$ cat config.mk
export PLATFORM = ihp-sg13g2
export DESIGN_NAME = quick_cpu_fetch
export DESIGN_NICKNAME = d
export VERILOG_FILES = /design/src/rtl/quick_cpu_fetch.sv
export SDC_FILE = /design/constraint.sdc
export NUM_CORES = 1
export LEC_CHECK = 0
export ABC_AREA = 0
export BUFFER_PORTS_ARGS = -buffer_cell sg13g2_buf_2
export CAP_MARGIN = 0
export CORE_AREA = 18 18 174 216
export DETAILED_ROUTE_END_ITERATION = 16
export DIE_AREA = 0 0 192 234
export PLACE_DENSITY = 0.72
export SYNTH_ARGS = -nofsm -noshare
export SYNTH_HDL_FRONTEND = slang
export SYNTH_SLANG_ARGS = --single-unit
$ cat constraint.sdc
create_clock -name clk -period 4.85 [get_ports clk]
set_clock_uncertainty 0.05 [all_clocks]
set_input_delay 0.485 -clock clk [delete_from_list [all_inputs] [get_ports clk]]
set_output_delay 0.485 -clock clk [all_outputs]
set_load 0.005 [all_outputs]
$ cat src/rtl/quick_cpu_fetch.sv
// Program store and instruction fetch stage for the quick CPU core.
// Loads a byte program over a valid/ready port, then streams
// instructions with their PC to the core, with single-bubble jumps.
module quick_cpu_fetch #(
  parameter int DEPTH = 16,
  parameter int WIDTH = 8,
  localparam int AW   = $clog2(DEPTH)
) (
  input  logic             clk,
  input  logic             rst_n,
  input  logic             load_en,
  input  logic             load_valid,
  input  logic [WIDTH-1:0] load_data,
  output logic             load_ready,
  input  logic             jump_valid,
  input  logic [AW-1:0]    jump_addr,
  output logic             inst_valid,
  input  logic             inst_ready,
  output logic [WIDTH-1:0] inst_data,
  output logic [AW-1:0]    inst_pc,
  output logic [AW:0]      prog_len,
  output logic             running
);

  typedef enum logic [1:0] {
    S_IDLE,
    S_LOAD,
    S_RUN
  } state_t;

  localparam logic [AW:0] FULL = (AW+1)'(DEPTH);
  localparam logic [AW:0] ONE  = (AW+1)'(1);

  state_t           state_q, state_d;
  logic [AW:0]      len_q, len_d;
  logic [AW-1:0]    pc_q, pc_d;
  logic             valid_q, valid_d;
  logic [WIDTH-1:0] data_q, data_d;
  logic [AW-1:0]    ipc_q, ipc_d;
  logic             mem_we;
  logic [AW:0]      npc_w;
  logic [AW-1:0]    npc;
  logic [AW-1:0]    tgt;

  logic [WIDTH-1:0] mem [DEPTH];

  assign load_ready = (state_q == S_LOAD) && (len_q < FULL);
  assign inst_valid = valid_q;
  assign inst_data  = data_q;
  assign inst_pc    = ipc_q;
  assign prog_len   = len_q;
  assign running    = (state_q == S_RUN);

  // Sequential address wraps at the program length; the wide compare
  // also covers a full DEPTH-entry program, where it wraps naturally.
  assign npc_w = {1'b0, ipc_q} + ONE;
  assign npc   = (npc_w == len_q) ? '0 : npc_w[AW-1:0];
  assign tgt   = ({1'b0, jump_addr} < len_q) ? jump_addr : '0;

  // State register and fetch pipeline registers.
  always_ff @(posedge clk or negedge rst_n) begin
    if (!rst_n) begin
      state_q <= S_IDLE;
      len_q   <= '0;
      pc_q    <= '0;
      valid_q <= 1'b0;
      data_q  <= '0;
      ipc_q   <= '0;
    end else begin
      state_q <= state_d;
      len_q   <= len_d;
      pc_q    <= pc_d;
      valid_q <= valid_d;
      data_q  <= data_d;
      ipc_q   <= ipc_d;
    end
  end

  // Program store write port; contents survive reset.
  always_ff @(posedge clk) begin
    if (mem_we) mem[len_q[AW-1:0]] <= load_data;
  end

  // Next-state and next-output logic.
  // In RUN, pc_q is only the pending fetch address used after a bubble;
  // while streaming, the next address comes from the presented inst_pc.
  always_comb begin
    state_d = state_q;
    len_d   = len_q;
    pc_d    = pc_q;
    valid_d = valid_q;
    data_d  = data_q;
    ipc_d   = ipc_q;
    mem_we  = 1'b0;
    unique case (state_q)
      S_IDLE: begin
        if (load_en) begin
          state_d = S_LOAD;
          len_d   = '0;
        end else if (len_q != '0) begin
          state_d = S_RUN;
          pc_d    = '0;
        end
      end
      S_LOAD: begin
        if (load_valid && load_ready) begin
          mem_we = 1'b1;
          len_d  = len_q + ONE;
        end
        if (!load_en) state_d = S_IDLE;
      end
      S_RUN: begin
        if (load_en) begin
          state_d = S_LOAD;
          len_d   = '0;
          valid_d = 1'b0;
        end else if (jump_valid) begin
          valid_d = 1'b0;
          pc_d    = tgt;
        end else if (!valid_q) begin
          valid_d = 1'b1;
          ipc_d   = pc_q;
          data_d  = mem[pc_q];
        end else if (inst_ready) begin
          ipc_d  = npc;
          data_d = mem[npc];
        end
      end
      default: state_d = S_IDLE;
    endcase
  end

endmodule

==> results of run 1 <==
per-stage QoR:
step                      utilization  cell area, um^2  std cells  setup slack (ps)
final                           0.612            18700       1039              2480
after global routing            0.612            18700       1039              2360
after CTS                       0.612            18700       1039              2530
after detailed placement        0.562            17200        982              2570
after global placement          0.562            17200        982              2570
after floorplan                     -            17100        960              3200
cells in the final DEF, fill, tap and decap left out, types with 16 or more instances in the layout:
cell             count
sg13g2_buf_1        76
sg13g2_a21oi_1      29
sg13g2_inv_1        29
sg13g2_mux4_1       39
sg13g2_a221oi_1     25
sg13g2_nor3_1       24
sg13g2_nand2_1      35
sg13g2_mux2_1      149
sg13g2_tiehi       128
sg13g2_nor2_1       57
sg13g2_buf_2        37
sg13g2_dfrbpq_1    152
sg13g2_nor2b_1      19
sg13g2_o21ai_1      68
sg13g2_nand2b_1     28
sg13g2_buf_8        33
sg13g2_buf_16       16
worst max-delay path: stages (launching register included):
cell	delay, ps
sg13g2_dfrbpq_1	300
sg13g2_buf_1	210
sg13g2_nand2_2	140
sg13g2_nor3_1	110
sg13g2_a221oi_1	200
sg13g2_o21ai_1	300
sg13g2_buf_1	200
sg13g2_nand2_1	300
sg13g2_nor4_1	230
sg13g2_or4_1	150
sg13g2_o21ai_1	70
flip-flops by register name, summed over array words and instances (netlist names):
register    flops
mem           128
inst_data       8
prog_len        5
inst_pc         4
pc_q            4
state_q         2
inst_valid      1
power groups by stage:
stage	sequential (mW)	combinational (mW)	clock, mW
3_5_place_dp	2.19	1.13	0
5_1_grt	2.20	1.25	1.50
4_1_cts	2.18	1.14	1.43
2_1_floorplan	2.12	0.894	0
3_3_place_gp	2.19	1.11	0
6_report	2.18	1.17	1.43
cells by family after synthesis:
kind of cell | Yosys count
flops | 152
mux | 188
other cells | 1
simple gates | 223
buf+inv | 113
compound gates | 146
xor+xnor | 10
area by class of cell:
cell class	instances	area share
clock buffer	49	0.0804
clock inverter	8	0.00233
timing repair buffer	113	0.0474
sequential	152	0.398
multi-input combinational	567	0.416
tie	128	0.0496
inverter	22	0.00650
worst min-delay path by stage:
| stage | from | end | cells past startpoint |
|---|---|---|---|
| floorplan | inst_data[2]$_DFFE_PN0P_ | inst_data[2]$_DFFE_PN0P_ | 2 |
| global placement | inst_data[4]$_DFFE_PN0P_ | inst_data[4]$_DFFE_PN0P_ | 2 |
| detailed placement | inst_data[4]$_DFFE_PN0P_ | inst_data[4]$_DFFE_PN0P_ | 2 |
| CTS | rst_n | pc_q[0]$_DFFE_PN0P_ | 1 |
| global route | rst_n | pc_q[0]$_DFFE_PN0P_ | 1 |
| finish | inst_data[4]$_DFFE_PN0P_ | inst_data[4]$_DFFE_PN0P_ | 2 |
per-layer routing:
metal,global-route usage,routed length (um)
Metal4,0.00904,3130
Metal5,0,52
Metal3,0.167,15900
Metal2,0.277,17900
==> PnR_summary.wiki, run 1 <==
{| class="wikitable"
! Metric !! Value
|-
| Setup violations, final || 0
|-
| Number of fill cells in the layout || 1519
|-
| Maximum level of the CTS H-tree || 5
|-
| Simple-Gate Fraction of Synth Area || 0.119
|-
| Startpoint types || flop
|-
| Rows || 52
|-
| Post-layout total power || 4.78 mW
|-
| Number of buffers inserted to repair setup after CTS || 0
|-
| Most common cell in the netlist || sg13g2_dfrbpq_1
|-
| Violated checks || max-fanout violations
|-
| Post-synthesis instance area || 16200 um^2
|-
| Relative slew margins || 0.599
|-
| Cell leakage power || 856 nW
|-
| Remaining DRCs || 0
|-
| Fin. max-slew vios || 0
|-
| Horiz. Die Dim || 192 um
|-
| Fin. Hold Viols || 0
|-
| Portion of total power attributed to combinational logic || 0.244
|-
| Clk Tree Root Cell || sg13g2_buf_8
|-
| Routed via count || 7225
|-
| Min Clock Period, post-route || 2370 ps
|-
| Weighted congestion at the end of routability-driven global placement || 0.479
|-
| Starting density of the core || 0.529
|-
| Fraction of the yosys area taken by sequential cells || 0.460
|-
| Capturing element type of the critical path || flop
|-
| Total congestion overflow after global routing || 0
|-
| Achievable frequency || 422 MHz
|-
| Gate count after technology mapping || 833
|-
| Net Sw Frac || 0.262
|-
| Number of input and output port buffers inserted || 37
|-
| Max-capacitance violation count || 0
|-
| Top flip-flop cell by instance count after synthesis || sg13g2_dfrbpq_1
|-
| Cells taking the most area after synthesis || sg13g2_dfrbpq_1 46%, sg13g2_mux2_1 17%, sg13g2_mux4_1 9.2%, sg13g2_o21ai_1 3.8%, sg13g2_buf_1 3.0%
|-
| First-pass detailed-route iteration total || 5
|-
| Tap cells || 0
|-
| Critical Path End || inst_data[4]$_DFFE_PN0P_
|-
| Vertical die dimension || 234 um
|-
| Number of resized instances in the post-cts repair step || 0
|-
| First-iteration detailed-routing DRC count || 585
|-
| Power Internal || 3.53 mW
|-
| Highest fanout seen on the critical path || 8
|-
| Outcome || finished with violations
|-
| Switching power || 1.26 mW
|-
| Origin of the critical flop-to-flop path || inst_pc[0]$_DFFE_PN0P_
|-
| Aggregate global-route resource usage || 0.110
|-
| Worst hold-check path type || flop to flop
|-
| Power density of the placed cells || 256 nW/um^2
|-
| Top cell type's share of synthesized area || 0.460
|-
| Area of combinational cells with multiple inputs || 7780 um^2
|-
| Worst setup path class || flop to flop
|-
| Placeable core region || 30600 um^2
|-
| Library cell with the largest summed area after synthesis || sg13g2_dfrbpq_1
|-
| Layout overhead on the synthesized area || 15.7%
|-
| Ranking of synthesized cells by instance count || 152 x sg13g2_dfrbpq_1, 149 x sg13g2_mux2_1, 68 x sg13g2_o21ai_1
|-
| Minimum setup slack among reg-to-reg paths || 2480 ps
|-
| Clock network latency to the later pin of the worst-skew pair || 370 ps
|-
| Initial antenna violation count || 0
|-
| Number of global-route vias before repair || 6979
|-
| # diodes || 0
|-
| HPWL after detailed placement || 26300 um
|-
| Clock buffer count from CTS || 49
|-
| Portion of the clock cycle consumed by the worst path in the final layout || 0.488
|-
| Wire per inst || 35.6 um
|-
| First-pass GRT wire length || 54200 um
|-
| Worst hold margin || 250 ps
|-
| Clock transition time at the flip-flop clock pins of the worst setup and hold paths || 30 ps
|-
| Count of synthesis-stage warnings from yosys || 1
|-
| Mux share of post-synthesis cell area || 0.259
|-
| Drt via density || 6.95
|-
| Required time at the endpoint of the critical path || 5050 ps
|-
| Final net count || 1051
|-
| Hold-fix buffer count after cts || 0
|-
| Storage cell area || 7450 um^2
|-
| Total detailed-routing wirelength || 37000 um
|-
| Worst Tran Pin Value || 1010 ps
|-
| Pins over their fanout limit || 1
|-
| Unrepaired setup endpoints after global routing || false
|-
| Worst Setup SP || inst_pc[0]$_DFFE_PN0P_
|-
| Layout cell share with drive strength beyond 1 || 0.0876
|-
| Die area || 44900 um^2
|-
| Buffers from clock root to sink, at most || 3
|-
| Compound-gate portion of the synthesized area || 0.0942
|-
| Combinational family with the most area after synthesis || multiplexers
|-
| Number of storage elements in the synthesis netlist || 152
|-
| Pin count of the biggest net entering global routing || 17
|-
| Final-layout setup total negative slack || 0 ps
|-
| Post-synth cell types || 35
|-
| Portion of total power attributed to sequential cells || 0.456
|-
| ANT nets after route || 0
|-
| Maximum VDD drop || 0.00293 V
|-
| Sink Count || 152
|-
| Top Ports || 38
|-
| Path depth of the worst reg2reg path || 10
|-
| Portion of total power attributed to the clock network || 0.300
|-
| CTS tree || done
|-
| Xor and xnor fraction of the mapped netlist area || 0.00897
|-
| Post-synthesis area per instance || 19.4 um^2
|-
| Critical path data arrival time || 2570 ps
|-
| Reg2reg end || inst_data[4]$_DFFE_PN0P_
|}
No activity file was read; power rests on OpenSTA's default activity.
==> inputs of run 2 (changes only) <==
Settings changed: PLACE_DENSITY 0.72 to 0.75.
Clock period 4.85 ns to 2.17 ns, I/O delays scaled along.
==> run 2 against run 1 <==
  * The flow still finishes with violations (max-fanout violations)
  * Non-clock buffer count grew 47
  * First-iteration DRC count increased by 2.2%
  * Clock-buffer cell count did not move
  * Highest routed layer unchanged
  * Flip-flop and latch count unchanged
  * Wire length grew 0.27%
  * Sequential power increased by 120%
  * Register-to-register slack got worse by 2300 ps
  * Design area is 2.6% higher
  * Via count grew 2.0%
  * Critical path depth decreased by 1
  * Fmax grew 19%
==> PnR_summary.wiki, run 2 (synthesized netlist as in run 1, its figures left out) <==
{| class="wikitable"
! Metric !! Value
|-
| Outcome || finished with violations
|-
| Violated checks || max-fanout violations
|-
| Clock transition time at the flip-flop clock pins of the worst setup and hold paths || 30 ps
|-
| Routed via count || 7373
|-
| Layout cell share with drive strength beyond 1 || 0.0948
|-
| Fin. Hold Viols || 0
|-
| Worst setup path class || flop to flop
|-
| Number of global-route vias before repair || 7202
|-
| Layer with the highest usage || Metal2
|-
| First-iteration detailed-routing DRC count || 598
|-
| Total placed instance area || 17500 um^2
|-
| Pin count of the biggest net entering global routing || 17
|-
| Max-capacitance violation count || 0
|-
| Final-layout setup total negative slack || 0 ps
|-
| Fin. max-slew vios || 0
|-
| Tap cells || 0
|-
| Crit path setup slack, layout || 180 ps
|-
| Relative slew margins || 0.820
|-
| Clock network latency to the later pin of the worst-skew pair || 370 ps
|-
| Sink Count || 152
|-
| Total detailed-routing wirelength || 37100 um
|-
| Rows || 52
|-
| Worst setup slack after placement || 267 ps
|-
| Number of buffers inserted to repair setup after CTS || 0
|-
| Critical path data arrival time || 2200 ps
|-
| ANT nets after route || 0
|-
| Cell leakage power || 844 nW
|-
| Worst hold margin || 25.7 ps
|-
| Horiz. Die Dim || 192 um
|-
| Capturing element type of the critical path || flop
|-
| Buffers from clock root to sink, at most || 3
|-
| Max reg flops || 128
|-
| Achievable frequency || 502 MHz
|-
| Post-Layout Cell Count || 1086
|-
| Pins over their fanout limit || 1
|-
| Maximum level of the CTS H-tree || 5
|-
| Min Clock Period, post-route || 1990 ps
|-
| First-pass detailed-route iteration total || 5
|-
| Clk Tree Root Cell || sg13g2_buf_8
|-
| Maximum VDD drop || 0.0194 V
|-
| Fin area || 19200 um^2
|-
| Wire per inst || 34.1 um
|-
| Vertical die dimension || 234 um
|-
| Required time at the endpoint of the critical path || 2370 ps
|-
| Clock buffer count from CTS || 49
|-
| Top Ports || 38
|-
| Remaining DRCs || 0
|-
| Power density of the placed cells || 560 nW/um^2
|-
| Drt via density || 6.79
|-
| Portion of the clock cycle consumed by the worst path in the final layout || 0.917
|-
| Unrepaired setup endpoints after global routing || false
|-
| Placeable core region || 30600 um^2
|-
| Die area || 44900 um^2
|-
| Weighted congestion at the end of routability-driven global placement || 0.529
|-
| Fraction of Metal2 tracks used by global routing || 0.277
|-
| Highest fanout seen on the critical path || 8
|-
| Storage cell area || 7450 um^2
|-
| Worst Tran Pin Value || 452 ps
|-
| Worst hold-check path type || input pin to flop
|-
| Hold-fix buffer count after cts || 10
|-
| Leading cell type in the layout, fill and taps excluded || sg13g2_dfrbpq_1
|-
| CTS tree || done
|-
| Starting density of the core || 0.529
|-
| HPWL after detailed placement || 27000 um
|-
| Final net count || 1098
|-
| Layout overhead on the synthesized area || 18.7%
|-
| Initial antenna violation count || 0
|-
| Total congestion overflow after global routing || 0
|-
| # diodes || 0
|-
| First-pass GRT wire length || 55300 um
|-
| Aggregate global-route resource usage || 0.111
|-
| GR Util Metal3 || 0.168
|-
| Number of resized instances in the post-cts repair step || 0
|-
| Area of combinational cells with multiple inputs || 7780 um^2
|-
| Number of fill cells in the layout || 1437
|-
| Number of input and output port buffers inserted || 37
|-
| Cell total after placement || 1019
|-
| Setup violations, final || 0
|-
| Metal4 Track Usage GR || 0.0123
|-
| Most frequent cells in the layout || 152 x sg13g2_dfrbpq_1, 149 x sg13g2_mux2_1, 128 x sg13g2_tiehi
|-
| Startpoint types || flop
|}
[run 2: cell types whose count changed in the layout (fill, tap and decap cells not counted), sizes merged]
cell         previous run  this run
buf                   162       199
dlygate4sd3             0        10
[run 2: per-stage QoR]
stage / total power, mW / util
2_1_floorplan: 6.74 / -
3_3_place_gp: 7.43 / 0.572
3_5_place_dp: 7.47 / 0.572
4_1_cts: 10.7 / 0.628
5_1_grt: 11.2 / 0.628
6_report: 10.8 / 0.628
[run 2: worst max-delay path: stages (launching register included)]
cell and delay, ps:
sg13g2_dfrbpq_1 240, sg13g2_buf_1 150, sg13g2_buf_1 170, sg13g2_and2_1 220
sg13g2_xnor2_1 390, sg13g2_nand2_1 180, sg13g2_a21o_1 150, sg13g2_a221oi_1 150
sg13g2_nor4_1 70, sg13g2_a21o_1 110
[run 2: metal layers]
| metal | vias up | wire length, um |
|---|---|---|
| Metal2 | 3403 | 17700 |
| Metal5 | - | 19 |
| Metal1 | 3526 | - |
| Metal3 | 436 | 15900 |
| Metal4 | 8 | 3490 |
[run 2: worst paths after layout]
| path | start | to | slack, ps | depth (start not counted) |
|---|---|---|---|---|
| worst max-delay path | inst_pc[1]$_DFFE_PN0P_ | inst_data[5]$_DFFE_PN0P_ | 180 | 9 |
| worst min-delay path | jump_addr[1] | pc_q[1]$_DFFE_PN0P_ | 30 | 3 |
| worst max register to register | inst_pc[1]$_DFFE_PN0P_ | inst_data[5]$_DFFE_PN0P_ | 180 | 9 |
| worst min register to register | inst_data[4]$_DFFE_PN0P_ | inst_data[4]$_DFFE_PN0P_ | 240 | 2 |
| max in group asynchronous | rst_n | inst_data[2]$_DFFE_PN0P_ | 1310 | 3 |
| min in group asynchronous | rst_n | inst_valid$_DFFE_PN0P_ | 380 | 2 |
[run 2: report_power, final]
group,switching (mW),internal [mW],total [mW]
combinational,1.46,1.20,2.66
clock,1.02,2.20,3.22
sequential,0.344,4.54,4.88
[run 2: layout make-up]
type,count,area share
repair buffers,160,0.0716
clock buffers,49,0.0783
inverters,22,0.00633
tie cells,128,0.0484
multi-input cells,567,0.405
flip-flops and latches,152,0.388
clock inverters,8,0.00227
==> inputs of run 3 (changes only) <==
Settings changed: CORE_AREA 18 18 174 216 to 18 18 150 251, DIE_AREA 0 0 192 234 to 0 0 168 269.
==> run 3 against run 2 <==
  * The run still ends with max-fanout violations unresolved
  * Cell count rose by 0.18%
  * Critical path depth rose by 1
  * Register-to-register slack is essentially flat
  * Worst hold slack lost 6.8 ps
  * Sequential power is essentially flat
  * Flip-flop and latch count is the same
  * Critical endpoint is now inst_data[6]$_DFFE_PN0P_
  * Largest cell class unchanged
==> PnR_summary.wiki, run 3 (synthesized netlist as in run 1, its figures left out) <==
{| class="wikitable"
! Metric !! Value
|-
| Outcome || finished with violations
|-
| Violated checks || max-fanout violations
|-
| Total placed instance area || 17500 um^2
|-
| HPWL after detailed placement || 28100 um
|-
| Largest stage delay, worst path || 300 ps
|-
| Wire per inst || 34.7 um
|-
| Number of buffers inserted to repair setup after CTS || 0
|-
| Portion of the clock cycle consumed by the worst path in the final layout || 0.919
|-
| Worst Tran Pin Value || 457 ps
|-
| Number of resized instances in the post-cts repair step || 0
|-
| Total congestion overflow after global routing || 0
|-
| Pins over their fanout limit || 1
|-
| Most frequent cells in the layout || 152 x sg13g2_dfrbpq_1, 149 x sg13g2_mux2_1, 128 x sg13g2_tiehi
|-
| Fin. Hold Viols || 0
|-
| Tap cells || 0
|-
| Clock buffer count from CTS || 49
|-
| Critical path data arrival time || 2170 ps
|-
| Max reg flops || 128
|-
| First-pass GRT wire length || 55500 um
|-
| First-pass detailed-route iteration total || 4
|-
| Fin area || 19200 um^2
|-
| Cell total after placement || 1021
|-
| First-iteration detailed-routing DRC count || 632
|-
| Bufs and invs on worst path || 2
|-
| CTS tree || done
|-
| Final-layout setup total negative slack || 0 ps
|-
| Cell leakage power || 818 nW
|-
| Aggregate global-route resource usage || 0.113
|-
| Layout cell share with drive strength beyond 1 || 0.0928
|-
| Initial antenna violation count || 0
|-
| Maximum level of the CTS H-tree || 5
|-
| Leading cell type in the layout, fill and taps excluded || sg13g2_dfrbpq_1
|-
| Number of fill cells in the layout || 1483
|-
| DR WL Metal3 || 14600 um
|-
| Remaining DRCs || 0
|-
| Power density of the placed cells || 561 nW/um^2
|-
| Horiz. Die Dim || 168 um
|-
| Post-Layout Cell Count || 1088
|-
| Number of input and output port buffers inserted || 37
|-
| Sink Count || 152
|-
| Setup violations, final || 0
|-
| Maximum VDD drop || 0.0143 V
|-
| ANT nets after route || 0
|-
| Vertical die dimension || 269 um
|-
| Slowest library cell on the worst path || sg13g2_a221oi_1
|-
| Pin count of the biggest net entering global routing || 17
|-
| Most used cell along the critical path || sg13g2_a221oi_1
|-
| Placeable core region || 30300 um^2
|-
| Routed Metal4 length || 3850 um
|-
| Fin. max-slew vios || 0
|-
| Die area || 45200 um^2
|-
| Clock transition time at the flip-flop clock pins of the worst setup and hold paths || 30 ps
|-
| Capturing element type of the critical path || flop
|-
| Max-capacitance violation count || 0
|-
| Achievable frequency || 502 MHz
|-
| Clock network latency to the later pin of the worst-skew pair || 380 ps
|-
| Required time at the endpoint of the critical path || 2350 ps
|-
| Top Ports || 38
|-
| CP Cell Sequence || xor2_1 -> nor2_1 -> a221oi_1 -> buf_2 -> or2_1 -> buf_1 -> a221oi_1 -> o21ai_1 -> nand4_1 -> a221oi_1
|-
| Number of global-route vias before repair || 7147
|-
| Rows || 61
|-
| Final net count || 1100
|-
| Drt via density || 6.97
|-
| Family with the most delay on the worst path || compound AO/OA/AOI/OAI gates
|-
| Worst hold-check path type || input pin to flop
|-
| Metal2 wire length || 19300 um
|-
| Unrepaired setup endpoints after global routing || false
|-
| Weighted congestion at the end of routability-driven global placement || 0.581
|-
| Startpoint types || flop
|-
| Min Clock Period, post-route || 1990 ps
|-
| Highest fanout seen on the critical path || 6
|-
| Buffers from clock root to sink, at most || 3
|-
| # diodes || 0
|-
| Total detailed-routing wirelength || 37800 um
|-
| Routed via count || 7583
|-
| Starting density of the core || 0.533
|-
| Relative slew margins || 0.818
|-
| Clk Tree Root Cell || sg13g2_buf_8
|-
| Worst setup path class || flop to flop
|-
| Layout overhead on the synthesized area || 18.6%
|}
## run 3: cell count changes in the layout (fill, tap and decap cells not counted)
cell	before	now
sg13g2_buf_8	35	34
sg13g2_buf_4	1	0
sg13g2_buf_1	101	105
## run 3: per-layer routing
metal   GRT usage  vias up  share of wire
Metal1          -     3547              -
Metal4     0.0118        6           0.10
Metal3      0.151      474           0.39
Metal2      0.309     3556           0.51
Metal5          0        -         0.0010
## run 3: final timing paths
| kind | startpoint | to | slack (ps) | depth (start not counted) |
|---|---|---|---|---|
| max | prog_len[2]$_DFFE_PN0P_ | inst_data[6]$_DFFE_PN0P_ | 180 | 10 |
| max in group asynchronous | rst_n | inst_data[3]$_DFFE_PN0P_ | 1440 | 3 |
| max reg2reg | prog_len[2]$_DFFE_PN0P_ | inst_data[6]$_DFFE_PN0P_ | 180 | 10 |
| min in group asynchronous | rst_n | pc_q[0]$_DFFE_PN0P_ | 60 | 1 |
| min reg2reg | inst_data[4]$_DFFE_PN0P_ | inst_data[4]$_DFFE_PN0P_ | 240 | 2 |
| min | jump_valid | inst_valid$_DFFE_PN0P_ | 20 | 3 |
## run 3: layout make-up
cell class / instances / area, um^2 / area share
Timing Repair Buffer: 162 / 1370 / 0.0712
Clock inverter: 8 / 43.5 / 0.00227
Clock buffer: 49 / 1500 / 0.0784
Sequential cell: 152 / 7450 / 0.388
Tie cell: 128 / 929 / 0.0484
Inverter: 22 / 122 / 0.00633
Multi-Input combinational cell: 567 / 7780 / 0.405
## run 3: power breakdown
part / internal [mW] / switching [mW]
Clock: 2.20 / 0.998
Combinational: 1.21 / 1.48
Sequential: 4.54 / 0.352
## run 3: stage by stage
stage               hold WS (ps)  power, mW   util  worst slack (ps)
floorplan                    220       6.74      -               516
global placement             231       7.46  0.576               299
detailed placement           228       7.50  0.576               251
CTS                         2.40       10.7  0.633               233
global route                1.15       11.1  0.633             0.141
finish                      18.9       10.8  0.633               177
## run 3: tightest hold or removal path, cell delays in order
cell,delay (ps)
sg13g2_buf_2,60
sg13g2_nor3_1,40
sg13g2_a21o_1,80
## run 3: timing repair
item                                   in CTS  in global routing
setup endpoints to repair                   0                  0
endpoints found under the hold margin      16                  0
hold buffers                               10                  0
